### config.mk
export PLATFORM = ihp-sg13g2
export DESIGN_NAME = sdram_refresh_arbiter
export DESIGN_NICKNAME = d
export VERILOG_FILES = /design/src/rtl/sdram_pkg.sv /design/src/rtl/sdram_refresh_timer.sv /design/src/rtl/sdram_refresh_arbiter.sv
export SDC_FILE = /design/constraint.sdc
export NUM_CORES = 1
export LEC_CHECK = 0
export BUFFER_PORTS_ARGS = -buffer_cell sg13g2_buf_2
export CORE_AREA = 18 18 81 84
export DETAILED_ROUTE_END_ITERATION = 8
export DIE_AREA = 0 0 99 102
export HOLD_SLACK_MARGIN = 0.03
export PLACE_DENSITY = 0.66
export SLEW_MARGIN = 0
export SYNTH_ARGS = -nofsm -noshare
export SYNTH_HDL_FRONTEND = slang
export SYNTH_HIERARCHICAL = 1
export SYNTH_SLANG_ARGS = --single-unit
### constraint.sdc
create_clock -name clk -period 1.51 [get_ports clk]
set_clock_uncertainty 0.15 [all_clocks]
set_input_delay 0.0755 -clock clk [delete_from_list [all_inputs] [get_ports clk]]
set_output_delay 0.0755 -clock clk [all_outputs]
set_load 0.02 [all_outputs]
### src/rtl/sdram_pkg.sv
// sdram_pkg -- types and constants shared by the SDRAM controller blocks.
//   * arb_state_e : refresh/CPU arbiter FSM states
//   * debt_t      : owed-refresh counter type (DEBT_W bits, MAX_DEBT <= 15)
//   * DEF_*       : default refresh timing (100 MHz clock, 64 ms / 8192 rows)
//   * sdram_cmd_e : {cs_n, ras_n, cas_n, we_n} command encodings
package sdram_pkg;

    localparam int DEBT_W               = 4;
    localparam int DEF_REFRESH_INTERVAL = 780;
    localparam int DEF_MAX_DEBT         = 8;
    localparam int DEF_URGENT_DEBT      = 6;

    typedef logic [DEBT_W-1:0] debt_t;

    typedef enum logic [1:0] {
        ST_WAIT_INIT = 2'd0,
        ST_IDLE      = 2'd1,
        ST_CPU       = 2'd2,
        ST_REFRESH   = 2'd3
    } arb_state_e;

    typedef enum logic [3:0] {
        CMD_LOAD_MODE    = 4'b0000,
        CMD_AUTO_REFRESH = 4'b0001,
        CMD_PRECHARGE    = 4'b0010,
        CMD_ACTIVE       = 4'b0011,
        CMD_WRITE        = 4'b0100,
        CMD_READ         = 4'b0101,
        CMD_NOP          = 4'b0111,
        CMD_INHIBIT      = 4'b1111
    } sdram_cmd_e;

endpackage

### src/rtl/sdram_refresh_timer.sv
// sdram_refresh_timer -- periodic refresh tick generator.
//   clk   : clock
//   rst_n : asynchronous active-low reset
//   run   : high once SDRAM init is complete; while low the counter is held
//           at its reload value so the first tick is a full interval away
//   tick  : one-cycle pulse every REFRESH_INTERVAL cycles while run is high
module sdram_refresh_timer
    import sdram_pkg::*;
#(
    parameter int REFRESH_INTERVAL = DEF_REFRESH_INTERVAL
) (
    input  logic clk,
    input  logic rst_n,
    input  logic run,
    output logic tick
);

    localparam int CNT_W = (REFRESH_INTERVAL > 1) ? $clog2(REFRESH_INTERVAL) : 1;
    localparam logic [CNT_W-1:0] RELOAD = CNT_W'(REFRESH_INTERVAL - 1);

    logic [CNT_W-1:0] cnt_q, cnt_d;

    always_comb begin
        tick  = run && (cnt_q == '0);
        cnt_d = cnt_q - 1'b1;
        if (!run || tick) begin
            cnt_d = RELOAD;
        end
    end

    always_ff @(posedge clk or negedge rst_n) begin
        if (!rst_n) begin
            cnt_q <= RELOAD;
        end else begin
            cnt_q <= cnt_d;
        end
    end

endmodule

### src/rtl/sdram_refresh_arbiter.sv
// sdram_refresh_arbiter -- shares the SDRAM command bus between the CPU and
// the periodic AUTO REFRESH, tracking how many refreshes are owed.
//   clk, RESETn  : clock, asynchronous active-low reset
//   init_done    : SDRAM init sequence finished (level)
//   cpu_req      : CPU access pending (level)
//   cpu_done     : granted CPU access finished (pulse, ignored outside CPU)
//   ref_ack      : refresh issued and tRFC elapsed (pulse, ignored outside REFRESH)
//   cpu_grant    : CPU owns the command bus (registered)
//   ref_req      : command engine must issue AUTO REFRESH (registered)
//   ref_debt     : owed refreshes, saturating at MAX_DEBT
//   ref_urgent   : ref_debt >= URGENT_DEBT
//   ref_overrun  : sticky, a tick arrived with debt already at MAX_DEBT
module sdram_refresh_arbiter
    import sdram_pkg::*;
#(
    parameter int REFRESH_INTERVAL = DEF_REFRESH_INTERVAL,
    parameter int MAX_DEBT         = DEF_MAX_DEBT,
    parameter int URGENT_DEBT      = DEF_URGENT_DEBT
) (
    input  logic              clk,
    input  logic              RESETn,
    input  logic              init_done,
    input  logic              cpu_req,
    input  logic              cpu_done,
    input  logic              ref_ack,
    output logic              cpu_grant,
    output logic              ref_req,
    output logic [DEBT_W-1:0] ref_debt,
    output logic              ref_urgent,
    output logic              ref_overrun
);

    localparam debt_t MAX_D = DEBT_W'(MAX_DEBT);
    localparam debt_t URG_D = DEBT_W'(URGENT_DEBT);

    arb_state_e state_q, state_d;
    logic       cpu_grant_q, cpu_grant_d;
    logic       ref_req_q, ref_req_d;
    debt_t      debt_q, debt_d;
    logic       overrun_q, overrun_d;
    logic       tick;
    logic       ack_eff;

    sdram_refresh_timer #(
        .REFRESH_INTERVAL (REFRESH_INTERVAL)
    ) u_timer (
        .clk   (clk),
        .rst_n (RESETn),
        .run   (state_q != ST_WAIT_INIT),
        .tick  (tick)
    );

    // Debt bookkeeping. A tick and an ack in the same cycle cancel out; a
    // tick at saturation is lost and flagged as an overrun.
    always_comb begin
        ack_eff   = (state_q == ST_REFRESH) && ref_ack;
        debt_d    = debt_q;
        overrun_d = overrun_q;
        if (tick && (debt_q == MAX_D)) begin
            overrun_d = 1'b1;
        end
        if (tick && !ack_eff) begin
            if (debt_q != MAX_D) debt_d = debt_q + 1'b1;
        end else if (!tick && ack_eff) begin
            if (debt_q != '0) debt_d = debt_q - 1'b1;
        end
    end

    // Arbitration. Urgency is only looked at in IDLE, so a running CPU
    // access always completes before an urgent refresh takes the bus.
    always_comb begin
        state_d = state_q;
        unique case (state_q)
            ST_WAIT_INIT: if (init_done) state_d = ST_IDLE;
            ST_IDLE: begin
                if (debt_q >= URG_D)     state_d = ST_REFRESH;
                else if (cpu_req)        state_d = ST_CPU;
                else if (debt_q != '0)   state_d = ST_REFRESH;
            end
            ST_CPU:       if (cpu_done) state_d = ST_IDLE;
            ST_REFRESH:   if (ref_ack)  state_d = ST_IDLE;
            default:      state_d = ST_WAIT_INIT;
        endcase
        // Outputs are decoded from the next state so they are registered
        // alongside it; grant and refresh request are mutually exclusive.
        cpu_grant_d = (state_d == ST_CPU);
        ref_req_d   = (state_d == ST_REFRESH);
    end

    always_ff @(posedge clk or negedge RESETn) begin
        if (!RESETn) begin
            state_q     <= ST_WAIT_INIT;
            cpu_grant_q <= 1'b0;
            ref_req_q   <= 1'b0;
            debt_q      <= '0;
            overrun_q   <= 1'b0;
        end else begin
            state_q     <= state_d;
            cpu_grant_q <= cpu_grant_d;
            ref_req_q   <= ref_req_d;
            debt_q      <= debt_d;
            overrun_q   <= overrun_d;
        end
    end

    assign cpu_grant   = cpu_grant_q;
    assign ref_req     = ref_req_q;
    assign ref_debt    = debt_q;
    assign ref_urgent  = (debt_q >= URG_D);
    assign ref_overrun = overrun_q;

endmodule

Word level (Yosys, flattened, before mapping) --
Cells that the tools add are included.
Operators by class: add/sub/neg operators 3, $mul 0, div/mod/pow operators 0, order comparisons 1, eq/ne operators 8, shift operators 0, muxes and demuxes 12, bitwise logic cells 0, reduce and logical (&&, ||, !) cells 16
Operator list (number):
- $mux 4 | 4
- $mux 2 | 6
- $logic_not 10->1 | 1
- $mux 10 | 1
- $sub 10x1->10 const B | 1
- $eq 2x2->1 const B | 4
- $pmux 2 s4 | 1
- $reduce_bool 2->1 | 3
- $logic_and 1x1->1 | 5
- $add 4x1->4 const B | 1
- $eq 4x4->1 const B | 1
- $ge 4x3->1 const B | 1
- $ne 4x4->1 const B | 1
- $reduce_bool 4->1 | 1
- $sub 4x1->4 const B | 1
- $logic_not 1->1 | 3
- $reduce_and 3->1 | 1
- $eq 2x1->1 const B | 1
- $logic_not 2->1 | 1
- $ne 2x1->1 const B | 1
- $logic_or 1x1->1 | 1
Storage, ports and cells: bits in registers 19, latch bits 0, RAM bits 0, bits in read-only memories 0, bits of input ports 6, output and inout port bits 8, logic and storage cells 46, memories kept 0

Longest topological paths before layout --
Gate-level depths: netlist of the first run.
word-level depth 6, mapped depth 8

By module --
Netlist of the first run, hierarchy kept.
By module, submodules not included:
- sdram_refresh_timer | instances 1, cells each 53, area an instance 947.1 µm²
- sdram_refresh_arbiter | instances 1, cells each 58, area an instance 898.1 µm²

Least setup slack after synthesis of the first run --
Ideal clock, no wire load.
path type register -> register, from register u_timer.cnt_q[0], to register debt_q[3] (netlist: ref_debt[3]), library setup time 0.130 ns, data arrival time 1.054 ns, required time 1.230 ns, setup slack 0.176 ns, cell stages (with the launch flop) 9, clock period less this slack 1.334 ns, cells stage by stage dfrbpq_1 -> nand3b_1 -> buf_4 -> nor3_2 -> and3_1 -> and2_1 -> nand3_1 -> nor2b_1 -> nor3_1
On the way: longest elaborated chain between the ends 6, elaborated cells on any way between the ends 10, those cells by class eq/ne (1); mux (1); reduce/logical (8)
Ends and longest elaborated chain:
- start, declared | RTL line sdram_refresh_timer.sv:21 | logic [CNT_W-1:0] cnt_q, cnt_d;
- start signal, assigned | RTL line sdram_refresh_timer.sv:35 | cnt_q <= cnt_d;
- $logic_not 10->1 * | RTL line sdram_refresh_timer.sv:24 | tick = run && (cnt_q == '0);
- $logic_and 1x1->1 * | RTL line sdram_refresh_timer.sv:24
- named net tick | RTL line sdram_refresh_arbiter.sv:41 | logic tick;
- $logic_not 1->1 | RTL line sdram_refresh_arbiter.sv:64 | end else if (!tick && ack_eff) begin
- $logic_and 1x1->1 | RTL line sdram_refresh_arbiter.sv:64
- $reduce_bool 2->1 (no line)
- $reduce_and 3->1 (no line)
- end signal, assigned | RTL line sdram_refresh_arbiter.sv:101 | debt_q <= debt_d;
- end, declared | RTL line sdram_refresh_arbiter.sv:39 | debt_t debt_q, debt_d;
Mark *: on every way through the listed nets, which the timed path passes. The rest lies on a longest branch. A chain may end at the register's enable or synchronous reset.

Worst setup path in the final report of the first run --
from register state_q[1], to register state_q[1]
On the way: longest elaborated chain between the ends 4, elaborated cells on any way between the ends 11, those cells by class eq/ne (3); mux (7); reduce/logical (1)
Ends and longest elaborated chain:
- start, declared | RTL line sdram_refresh_arbiter.sv:36 | arb_state_e state_q, state_d;
- start signal, assigned | RTL line sdram_refresh_arbiter.sv:98 | state_q <= state_d;
- $mux 2 | RTL line sdram_refresh_arbiter.sv:78 | else if (debt_q != '0) state_d = ST_REFRESH;
- $mux 2 | RTL line sdram_refresh_arbiter.sv:77 | else if (cpu_req) state_d = ST_CPU;
- $mux 2 | RTL line sdram_refresh_arbiter.sv:76 | if (debt_q >= URG_D) state_d = ST_REFRESH;
- $pmux 2 s4 * | RTL line sdram_refresh_arbiter.sv:73 | unique case (state_q)
- named net state_d[1] | RTL line sdram_refresh_arbiter.sv:36
Marked as above.

==> impl_summary.txt, run 1 <==
----------------------------------------------------
[Synth]
  YS warnings ... 4
  Leading cell types by total area after synthesis ... dfrbpq_1 (50%), nor2_1 (5.5%), nand3_1 (3.4%)
  FF+latch count, synth ... 19
  Simple-Gate Fraction of Synth Area ... 31.47%
  Post-synthesis xor/xnor area fraction ... 3.147%
  Mapped Nets ... 117
  Multiplexer share of the synthesized area ... 2.950%
  Dominant cell type by area after synthesis ... dfrbpq_1
  Sequential fraction of the synthesis area ... 50.44%
  Post-synthesis instance total ... 111
  Synth Cell Area ... 1845 um^2
  Area fraction of the dominant cell type after synthesis ... 50.44%
  Library cells used by synthesis ... 26
  Main flop type after synthesis ... dfrbpq_1
  Largest family of logic cells by synthesized area ... simple AND/OR/NAND/NOR gates
  Synth top cells by count ... dfrbpq_1 (19), nor2_1 (14), nand2_1 (8), inv_1 (7), nand3_1 (7)
  Synthesized area per cell ... 16.62 um^2
  Most frequent cell after synthesis ... dfrbpq_1
  Share of the synthesized area in compound gates (AO/OA/AOI/OAI) ... 9.143%

[Layout]
  Layout Area Growth over Synthesis ... 15.83%
  Nets@finish ... 150
  Antenna diodes ... 0
  Proportion of layout cells with a drive suffix above 1 ... 16.08%
  Final cell utilization of the core ... 53.30%
  Fill count ... 245

[Floorplanning]
  Tap Cells ... 0
  Floorplan die width ... 99 um
  Core area ... 4010 um^2
  Boundary pin count ... 14
  Floorplan die area ... 10,100 um^2
  Die boundary height ... 102 um
  Row Count ... 17
  Initial standard-cell utilization of the core ... 46.02%

[Critical path]
  Kind of critical path ... flip-flop to flip-flop
  Launch point of the worst path ... state_q[1]
  Highest cell delay on the worst timing path ... 400 ps
  Endpoint type of the worst setup path ... flip-flop
  Data arrival at the endpoint of the critical path ... 1340 ps
  Cell breakdown of the critical path ... buf_1 > nor4_1 > a221oi_1 > a21oi_1 > dlygate4sd3_1 > inv_1
  Critical-path maximum fanout ... 8
  RR Startpoint ... state_q[1]
  CP startpoint kind ... flip-flop
  Slowest cell on the critical path ... dlygate4sd3_1
  Worst Path Required ... 1440 ps

[Timing]
  Pins over their fanout limit ... 0
  Final WS setup ... 106.2 ps
  Final number of hold-violating endpoints ... 0
  Max-slew violation count ... 0
  Time the worst path needs with I/O delays and setup ... 1404 ps
  Setup-failing EPs final ... 0
  Worst Tran Pin Value ... 216.9 ps
  Worst rel slew slack ... 91.35%
  Share of the cycle needed by the critical path after routing ... 92.97%
  Achievable Freq ... 712.3 MHz

[CTS]
  TritonCTS buffer count ... 5
  Later-pin clock latency in the skew report ... 190 ps
  CTS max path bufs ... 2
  Clock Tree Root ... buf_2
  Clock H-tree levels ... 2
  Clock tree from TritonCTS ... done
  Clock edge transition at the registers on the reported setup and hold paths ... 50 ps
  Number of clock sinks ... 19

[Route]
  First-pass DRT Iterations ... 4
  Total Routed Length ... 2982 um
  DR iter-0 viols ... 64
  Post-detailed-route via-to-cell ratio ... 6.161
  Routed wire length per instance ... 20.85 um
  Remaining DRCs ... 0
  Routed vias ... 881
  Antenna Nets Post-Route ... 0

[Pwr]
  Sequential power share ... 63.5%
  NetSw ... 364.5 uW
  VDD IR-drop max ... 4.411 mV
  Clock network fraction of design power ... 11.3%
  Net switching share of the total power ... 24.51%
  Cell Int Power ... 1.122 mW
  Total power after layout ... 1.487 mW
  Logic gate share of total power ... 25.1%
  Leak pwr ... 122.9 nW
  Power Dens Cells ... 695.7 nW/um^2

[GRT]
  Pin count of the biggest net entering global routing ... 9
  Most Used Layer, Global Route ... Metal2
  Wire length of the first global-routing pass ... 4910 um
  Global routing Metal2 resource utilization ... 11.66%
  GRT Residual Overflow ... 0
  Global Route Metal4 Usage ... 0%
  Combined global-route utilization of all metal layers ... 4.443%
  Initial antenna violation count ... 0
  GR Layer Usage Metal3 ... 6.615%
  Number of global-route vias before repair ... 846

[Worst hold path]
  Launch instance of the worst min-delay path ... init_done
  Worst min-delay path category ... input pin to flip-flop

[Placed design]
  HPWL Detailed ... 2315 um
  Number of input and output port buffers inserted ... 13
  Pre-CTS setup slack ... 64.82 ps
  Weighted congestion reported at the end of routability-driven placement ... 0.4751

[Run]
  Number of max-capacitance violations reported ... 0

[Run status]
  Outcome ... finished, final reports clean

----------------------------------------------------
-- placed cells by master, fill, tap and decap left out --
| master | instances |
|---|---|
| dfrbpq_1 | 19 |
| buf_2 | 18 |
| nor2_1 | 14 |
| buf_1 | 10 |
| nand2_1 | 8 |
| inv_1 | 8 |
| nand3_1 | 7 |
| a21oi_1 | 6 |
| or2_1 | 5 |
| and2_1 | 5 |
| nor4_1 | 4 |
| o21ai_1 | 4 |
| xnor2_1 | 4 |
| dlygate4sd3_1 | 4 |
| a21o_1 | 3 |
| nor2b_1 | 3 |
| mux2_1 | 3 |
| a221oi_1 | 2 |
| nor3_1 | 2 |
| nand4_1 | 2 |
| nand2b_1 | 2 |
| nand3b_1 | 2 |
| nor4_2 | 2 |
| a22oi_1 | 1 |
| and3_1 | 1 |
| nand2b_2 | 1 |
| nor3_2 | 1 |
| or3_1 | 1 |
| and3_2 | 1 |
-- worst paths after layout --
path / endpoint / slack (ps) / cells past startpoint
max: state_q[1] / 110 / 6
min: state_q[0] / 80 / 4
max reg2reg: state_q[1] / 110 / 6
min reg2reg: ref_overrun / 140 / 1
max in group asynchronous: ref_req / 600 / 3
min in group asynchronous: u_timer/cnt_q[8] / 320 / 2
-- final cells by class --
cell class | instances | area (um^2) | share of cell area (%)
multi-input combinational | 84 | 861.8 | 40.32
timing repair buffer | 27 | 255.8 | 11.97
inverter | 7 | 38.10 | 1.783
clock inverter | 1 | 5.443 | 0.2547
clock buffer | 5 | 45.36 | 2.122
sequential | 19 | 930.8 | 43.55
-- worst max-delay path, delay by kind of cell, from the launching register on --
kind | cells | cell delay (ps)
DFF | 1 | 180
AOI/OAI and AO/OA | 2 | 230
and+or+nand+nor | 1 | 180
buffers and inverters | 3 | 560
-- routing by layer --
layer | share of wire [%] | vias up | wire length [um]
Metal5 | 0 | - | 0
Metal4 | 3.2 | 0 | 95
Metal3 | 43 | 23 | 1268
Metal2 | 54 | 394 | 1619
Metal1 | - | 464 | -
-- sequential cells by signal, indices dropped and copies added (netlist names) --
signal / cells
ref_overrun: 1
u_timer/cnt_q: 10
state_q: 2
cpu_grant: 1
ref_req: 1
ref_debt: 4
-- cell families (layout without fill, tap and decap cells) --
| kind of cell | after synthesis | count (layout) |
|---|---|---|
| and+or+nand+nor | 61 | 61 |
| AOI/OAI and AO/OA | 16 | 16 |
| muxes | 3 | 3 |
| DFF | 19 | 19 |
| xor gates and xnor gates | 4 | 4 |
| buffers and inverters | 8 | 40 |
-- per-stage QoR --
stage | cell area, um^2 | cells | TNS (ps) | hold slack [ps]
after CTS | 2130 | 142 | 0 | 81.81
after global placement | 2014 | 132 | 0 | 122.4
after floorplan | 1845 | 111 | 0 | 22.51
final | 2137 | 143 | 0 | 84.36
after global routing | 2137 | 143 | -4.773 | 90.50
after detailed placement | 2014 | 132 | 0 | 125.5
-- power by group through the flow --
stage               combinational [mW]  clock [mW]  sequential, mW
floorplan                        0.249           0           0.965
detailed placement               0.352           0           0.958
global placement                 0.346           0           0.954
CTS                              0.376       0.174           0.947
finish                           0.374       0.168           0.945
global route                     0.417       0.194           0.957
-- repair_timing --
action	in CTS	in global routing
hold buffers	4	0
gates resized for setup	0	1
setup buffers	0	1
endpoints found under the hold margin	7	0
setup endpoints to repair	0	3
Power figures use the tool's default switching activity.
==> run 2: changes to the inputs <==
--- a/config.mk
+++ b/config.mk
@@ -6,9 +6,9 @@
 export NUM_CORES = 1
 export LEC_CHECK = 0
 export BUFFER_PORTS_ARGS = -buffer_cell sg13g2_buf_2
-export CORE_AREA = 18 18 81 84
+export CORE_AREA = 20 20 83 86
 export DETAILED_ROUTE_END_ITERATION = 8
-export DIE_AREA = 0 0 99 102
+export DIE_AREA = 0 0 103 106
 export HOLD_SLACK_MARGIN = 0.03
 export PLACE_DENSITY = 0.66
 export SLEW_MARGIN = 0
==> run 2 against run 1 <==
Sequential share of layout area rose by 1.2 points. Core utilization rose by 1.8 points. Hold slack got worse by 51 ps. Non-clock buffer count fell by 4. Largest cell class unchanged. Largest power group unchanged.
==> impl_summary.txt, run 2 (same netlist as run 1, synthesis figures left out) <==
----------------------------------------------------
[Critical path]
  Kind of cell adding the most delay to the critical path ... simple AND/OR/NAND/NOR gates
  R2r setup slk ... 80 ps
  Slowest cell on the critical path ... and3_2
  Cell breakdown of the critical path ... nand2b_2 > nor3_2 > and3_2 > and2_1 > nand3_1 > nor2b_1 > nor3_1
  Data arrival at the endpoint of the critical path ... 1330 ps
  Number of buffer and inverter stages on the critical path ... 0
  Endpoint type of the worst setup path ... flip-flop
  Worst Path Required ... 1420 ps
  CP startpoint kind ... flip-flop
  Kind of critical path ... flip-flop to flip-flop
  Highest cell delay on the worst timing path ... 200 ps
  Critical-path maximum fanout ... 5

[Timing]
  Final-layout setup total negative slack ... 0 ps
  Pins over their fanout limit ... 0
  Worst Tran Pin Value ... 236.7 ps
  Worst rel slew slack ... 90.56%
  Achievable Freq ... 701.3 MHz
  Worst Hold Slack ... 33.60 ps
  Max-slew violation count ... 0
  Setup-failing EPs final ... 0
  Final number of hold-violating endpoints ... 0
  RSZ-0062 raised after global routing ... false
  Share of the cycle needed by the critical path after routing ... 94.44%
  Time the worst path needs with I/O delays and setup ... 1426 ps

[Pwr]
  Logic gate share of total power ... 24.2%
  Leak pwr ... 114.9 nW
  Clock network fraction of design power ... 11.6%
  Cell Int Power ... 1.103 mW
  Net switching share of the total power ... 25.23%
  NetSw ... 372.3 uW
  Sequential power share ... 64.2%
  VDD IR-drop max ... 4.748 mV
  Power Dens Cells ... 709.0 nW/um^2

[Layout]
  Nets@finish ... 146
  Layout Area Growth over Synthesis ... 12.78%
  Proportion of layout cells with a drive suffix above 1 ... 16.55%
  Antenna diodes ... 0
  Cell Count, Final, Fillers Out ... 139
  Commonest non-fill, non-tap cell in the layout ... dfrbpq_1
  Largest register FFs ... 10
  Commonest cells after routing, fill and taps aside ... dfrbpq_1 (19), buf_2 (18), nor2_1 (14), buf_1 (9)
  Top reg by flops ... u_timer/cnt_q

[Floorplanning]
  Die boundary height ... 106 um
  Core area ... 3774 um^2
  Initial standard-cell utilization of the core ... 48.89%
  Tap Cells ... 0
  Boundary pin count ... 14
  Floorplan die area ... 10,920 um^2
  Floorplan die width ... 103 um
  Row Count ... 16

[Route]
  Remaining DRCs ... 0
  Total Routed Length ... 2983 um
  DR iter-0 viols ... 54
  Routed wire length per instance ... 21.46 um
  Routed vias ... 833
  Post-detailed-route via-to-cell ratio ... 5.993
  Antenna Nets Post-Route ... 0
  First-pass DRT Iterations ... 4

[GRT]
  Initial antenna violation count ... 0
  Combined global-route utilization of all metal layers ... 4.133%
  Pin count of the biggest net entering global routing ... 9
  GRT Residual Overflow ... 0
  Number of global-route vias before repair ... 880
  Wire length of the first global-routing pass ... 4946 um

[Run]
  Number of max-capacitance violations reported ... 0

[CTS]
  Clock edge transition at the registers on the reported setup and hold paths ... 60 ps
  Clock H-tree levels ... 2
  Post CTS Setup Buffer Count ... 0
  Number of clock sinks ... 19
  CTS max path bufs ... 2
  Clock tree from TritonCTS ... done
  Later-pin clock latency in the skew report ... 180 ps
  Clock Tree Root ... buf_2
  TritonCTS buffer count ... 5

[Placed design]
  Placed Instances ... 132
  Weighted congestion reported at the end of routability-driven placement ... 0.4967
  Number of input and output port buffers inserted ... 13
  HPWL Detailed ... 2309 um

[Run status]
  Outcome ... finished, final reports clean

[Worst hold path]
  Worst min-delay path category ... input pin to flip-flop

----------------------------------------------------
-- run 2: cell count changes in the layout (fill, tap and decap cells not counted), sizes merged --
cell,change
dlygate4sd3,-3
buf,-1
-- run 2: worst reg2reg max path, stage by stage, from the launching register on --
cell and delay, ps:
dfrbpq_1 190, nand2b_2 160, nor3_2 140, and3_2 200, and2_1 110, nand3_1 150, nor2b_1 120, nor3_1 90
-- run 2: path summary, 6_finish.rpt --
path	from	end	cells after the start
worst max-delay path	u_timer/cnt_q[4]	ref_debt[3]	7
worst min-delay path	ref_ack	state_q[1]	4
max in group asynchronous	RESETn	u_timer/cnt_q[5]	3
worst min register to register	u_timer/cnt_q[0]	u_timer/cnt_q[0]	1
worst max register to register	u_timer/cnt_q[4]	ref_debt[3]	7
min in group asynchronous	RESETn	ref_debt[2]	2
-- run 2: routing by layer --
metal,track usage (%),vias up,wire length [um]
Metal1,-,458,-
Metal2,10.21,371,1641
Metal3,6.814,4,1337
Metal4,0,0,5
Metal5,0,-,0
-- run 2: final cells by class --
cell class	count	area, um^2
Clock buffer	5	45.36
Clock inverter	1	5.443
Fill cell	208	1693
Multi-Input combinational cell	84	861.8
Inverter	7	38.10
Timing Repair Buffer	23	199.6
Sequential cell	19	930.8
-- run 2: timing repair --
action | 4_1_cts | 5_1_grt
endpoints found under the hold margin | 4 | 0
hold buffers | 1 | 0
resized for setup | 0 | 1
endpoints found under the setup margin | 0 | 2
-- run 2: power groups by stage --
stage	clock [mW]	sequential, mW	combinational (mW)
global placement	0	0.954	0.348
floorplan	0	0.965	0.249
global route	0.195	0.959	0.404
finish	0.171	0.947	0.358
CTS	0.179	0.947	0.360
detailed placement	0	0.959	0.356
-- run 2: metrics by stage --
stage	area (um^2)	setup WS, ps	util [%]	total power, mW
2_1_floorplan	1845	176.4	-	1.214
3_3_place_gp	2014	132.3	53.37	1.302
3_5_place_dp	2014	68.97	53.37	1.315
4_1_cts	2081	65.73	55.14	1.486
5_1_grt	2081	0.1774	55.14	1.558
6_report	2081	84.00	55.14	1.476
==> run 3: changes to the inputs <==
--- a/config.mk
+++ b/config.mk
@@ -11,6 +11,7 @@
 export DIE_AREA = 0 0 103 106
 export HOLD_SLACK_MARGIN = 0.03
 export PLACE_DENSITY = 0.66
+export RECOVER_POWER = 50
 export SLEW_MARGIN = 0
 export SYNTH_ARGS = -nofsm -noshare
 export SYNTH_HDL_FRONTEND = slang
==> run 3 against run 2 <==
Worst setup slack improved by 2.8 ps. Largest power group unchanged. Combinational power fell by 2%. First-iteration DRC count rose by 20%. Sequential power barely moved. Via count fell by 1.1%. Highest routed layer unchanged. Core utilization fell by 0.29 points. Largest cell class unchanged. Clock-buffer cell count did not move.
==> impl_summary.txt, run 3 (same netlist as run 1, synthesis figures left out) <==
----------------------------------------------------
[Critical path]
  RR Startpoint ... u_timer/cnt_q[4]
  Worst Path Required ... 1420 ps
  Data arrival at the endpoint of the critical path ... 1330 ps
  Launch point of the worst path ... u_timer/cnt_q[4]
  Cell breakdown of the critical path ... nand2b_2 > nor3_2 > and3_2 > and2_1 > nand3_1 > nor2b_1 > nor3_1
  Highest cell delay on the worst timing path ... 200 ps
  CP startpoint kind ... flip-flop
  Slowest cell on the critical path ... and3_2
  Endpoint type of the worst setup path ... flip-flop
  Critical-path maximum fanout ... 5
  Kind of critical path ... flip-flop to flip-flop

[Route]
  Remaining DRCs ... 0
  Metal2 wire length ... 1630 um
  Metal3 routed wirelength ... 1332 um
  First-pass DRT Iterations ... 4
  Wire length on Metal4 ... 23 um
  DR iter-0 viols ... 65
  Total Routed Length ... 2986 um
  Post-detailed-route via-to-cell ratio ... 5.928
  Routed wire length per instance ... 21.48 um
  Routed vias ... 824
  Antenna Nets Post-Route ... 0

[CTS]
  TritonCTS buffer count ... 5
  Number of clock sinks ... 19
  Clock Tree Root ... buf_2
  CTS max path bufs ... 2
  Clock H-tree levels ... 2
  Post CTS Setup Buffer Count ... 0
  Clock tree from TritonCTS ... done
  Clock edge transition at the registers on the reported setup and hold paths ... 60 ps
  Later-pin clock latency in the skew report ... 180 ps

[Timing]
  Achievable Freq ... 702.6 MHz
  RSZ-0062 raised after global routing ... false
  Final number of hold-violating endpoints ... 0
  Worst Tran Pin Value ... 238.0 ps
  Time the worst path needs with I/O delays and setup ... 1423 ps
  Final WS setup ... 86.78 ps
  Final-layout setup total negative slack ... 0 ps
  Worst rel slew slack ... 90.51%
  Share of the cycle needed by the critical path after routing ... 94.25%
  Max-slew violation count ... 0
  Pins over their fanout limit ... 0
  Setup-failing EPs final ... 0

[Layout]
  Largest register FFs ... 10
  Design Area, Final ... 2070 um^2
  Top reg by flops ... u_timer/cnt_q
  Fill count ... 213
  Nets@finish ... 146
  Layout Area Growth over Synthesis ... 12.19%
  Proportion of layout cells with a drive suffix above 1 ... 12.23%
  Antenna diodes ... 0
  Commonest cells after routing, fill and taps aside ... dfrbpq_1 (19), buf_1 (15), nor2_1 (14), buf_2 (12)
  Commonest non-fill, non-tap cell in the layout ... dfrbpq_1

[Pwr]
  Leak pwr ... 114.4 nW
  VDD IR-drop max ... 4.753 mV
  Power Dens Cells ... 709.3 nW/um^2

[Floorplanning]
  Initial standard-cell utilization of the core ... 48.89%
  Core area ... 3774 um^2
  Floorplan die area ... 10,920 um^2
  Die boundary height ... 106 um
  Tap Cells ... 0
  Boundary pin count ... 14
  Row Count ... 16
  Floorplan die width ... 103 um

[Placed design]
  Pre-CTS setup slack ... 68.97 ps
  HPWL Detailed ... 2309 um
  Number of input and output port buffers inserted ... 13
  Weighted congestion reported at the end of routability-driven placement ... 0.4967
  Placed Instance Area ... 2014 um^2

[GRT]
  Combined global-route utilization of all metal layers ... 4.133%
  Wire length of the first global-routing pass ... 4946 um
  GRT Residual Overflow ... 0
  Pin count of the biggest net entering global routing ... 9
  Initial antenna violation count ... 0
  Number of global-route vias before repair ... 880

[Run]
  Number of max-capacitance violations reported ... 0

[Worst hold path]
  Worst min-delay path category ... input pin to flip-flop
  Launch instance of the worst min-delay path ... ref_ack

[Run status]
  Outcome ... finished, final reports clean

----------------------------------------------------
run 3: changes by cell type in the layout (fill, tap and decap cells not counted):
cell   before  now
buf_2      18   12
buf_1       9   15
run 3: area by class of cell:
| class | instances | area, um^2 | share of cell area [%] |
|---|---|---|---|
| Sequential cell | 19 | 930.8 | 44.96 |
| Multi-Input combinational cell | 84 | 861.8 | 41.63 |
| Clock inverter | 1 | 5.443 | 0.2629 |
| Inverter | 7 | 38.10 | 1.840 |
| Clock buffer | 5 | 45.36 | 2.191 |
| Timing Repair Buffer | 23 | 188.7 | 9.115 |
run 3: path summary, 6_finish.rpt:
| check | endpoint | depth (start not counted) | slack (ps) |
|---|---|---|---|
| worst min register to register | u_timer/cnt_q[0] | 1 | 150 |
| worst max-delay path | ref_debt[3] | 7 | 90 |
| worst max register to register | ref_debt[3] | 7 | 90 |
| max in group asynchronous | u_timer/cnt_q[5] | 3 | 520 |
| min in group asynchronous | ref_debt[2] | 2 | 370 |
| worst min-delay path | state_q[1] | 4 | 40 |
run 3: critical path: cells and delay by family, from the launching register on:
kind / cells / cell delay [ps]
DFF: 1 / 190
and+or+nand+nor: 7 / 970
run 3: where the power goes:
part,internal [mW],switching (mW)
clock,0.0678,0.103
combinational,0.153,0.198
sequential,0.878,0.0682
total,1.10,0.370
run 3: metrics by stage:
| stage | instances | power (mW) | hold slack [ps] | util, % |
|---|---|---|---|---|
| floorplan | 111 | 1.214 | 22.51 | - |
| global placement | 132 | 1.302 | 123.6 | 53.37 |
| detailed placement | 132 | 1.315 | 133.9 | 53.37 |
| CTS | 139 | 1.486 | 31.49 | 55.14 |
| global route | 139 | 1.553 | 51.01 | 54.86 |
| finish | 139 | 1.468 | 35.26 | 54.86 |
run 3: layer usage:
layer	GRT usage [%]	part of all wire [%]	vias up
Metal3	6.814	45	8
Metal2	10.21	55	357
Metal5	0	0	-
Metal4	0	0.77	0
Metal1	-	-	459
run 3: repair_timing:
| item | CTS | global route |
|---|---|---|
| hold buffers | 1 | 0 |
| endpoints found under the hold margin | 4 | 0 |
| gates resized for setup | 0 | 1 |
| endpoints found under the setup margin | 0 | 2 |
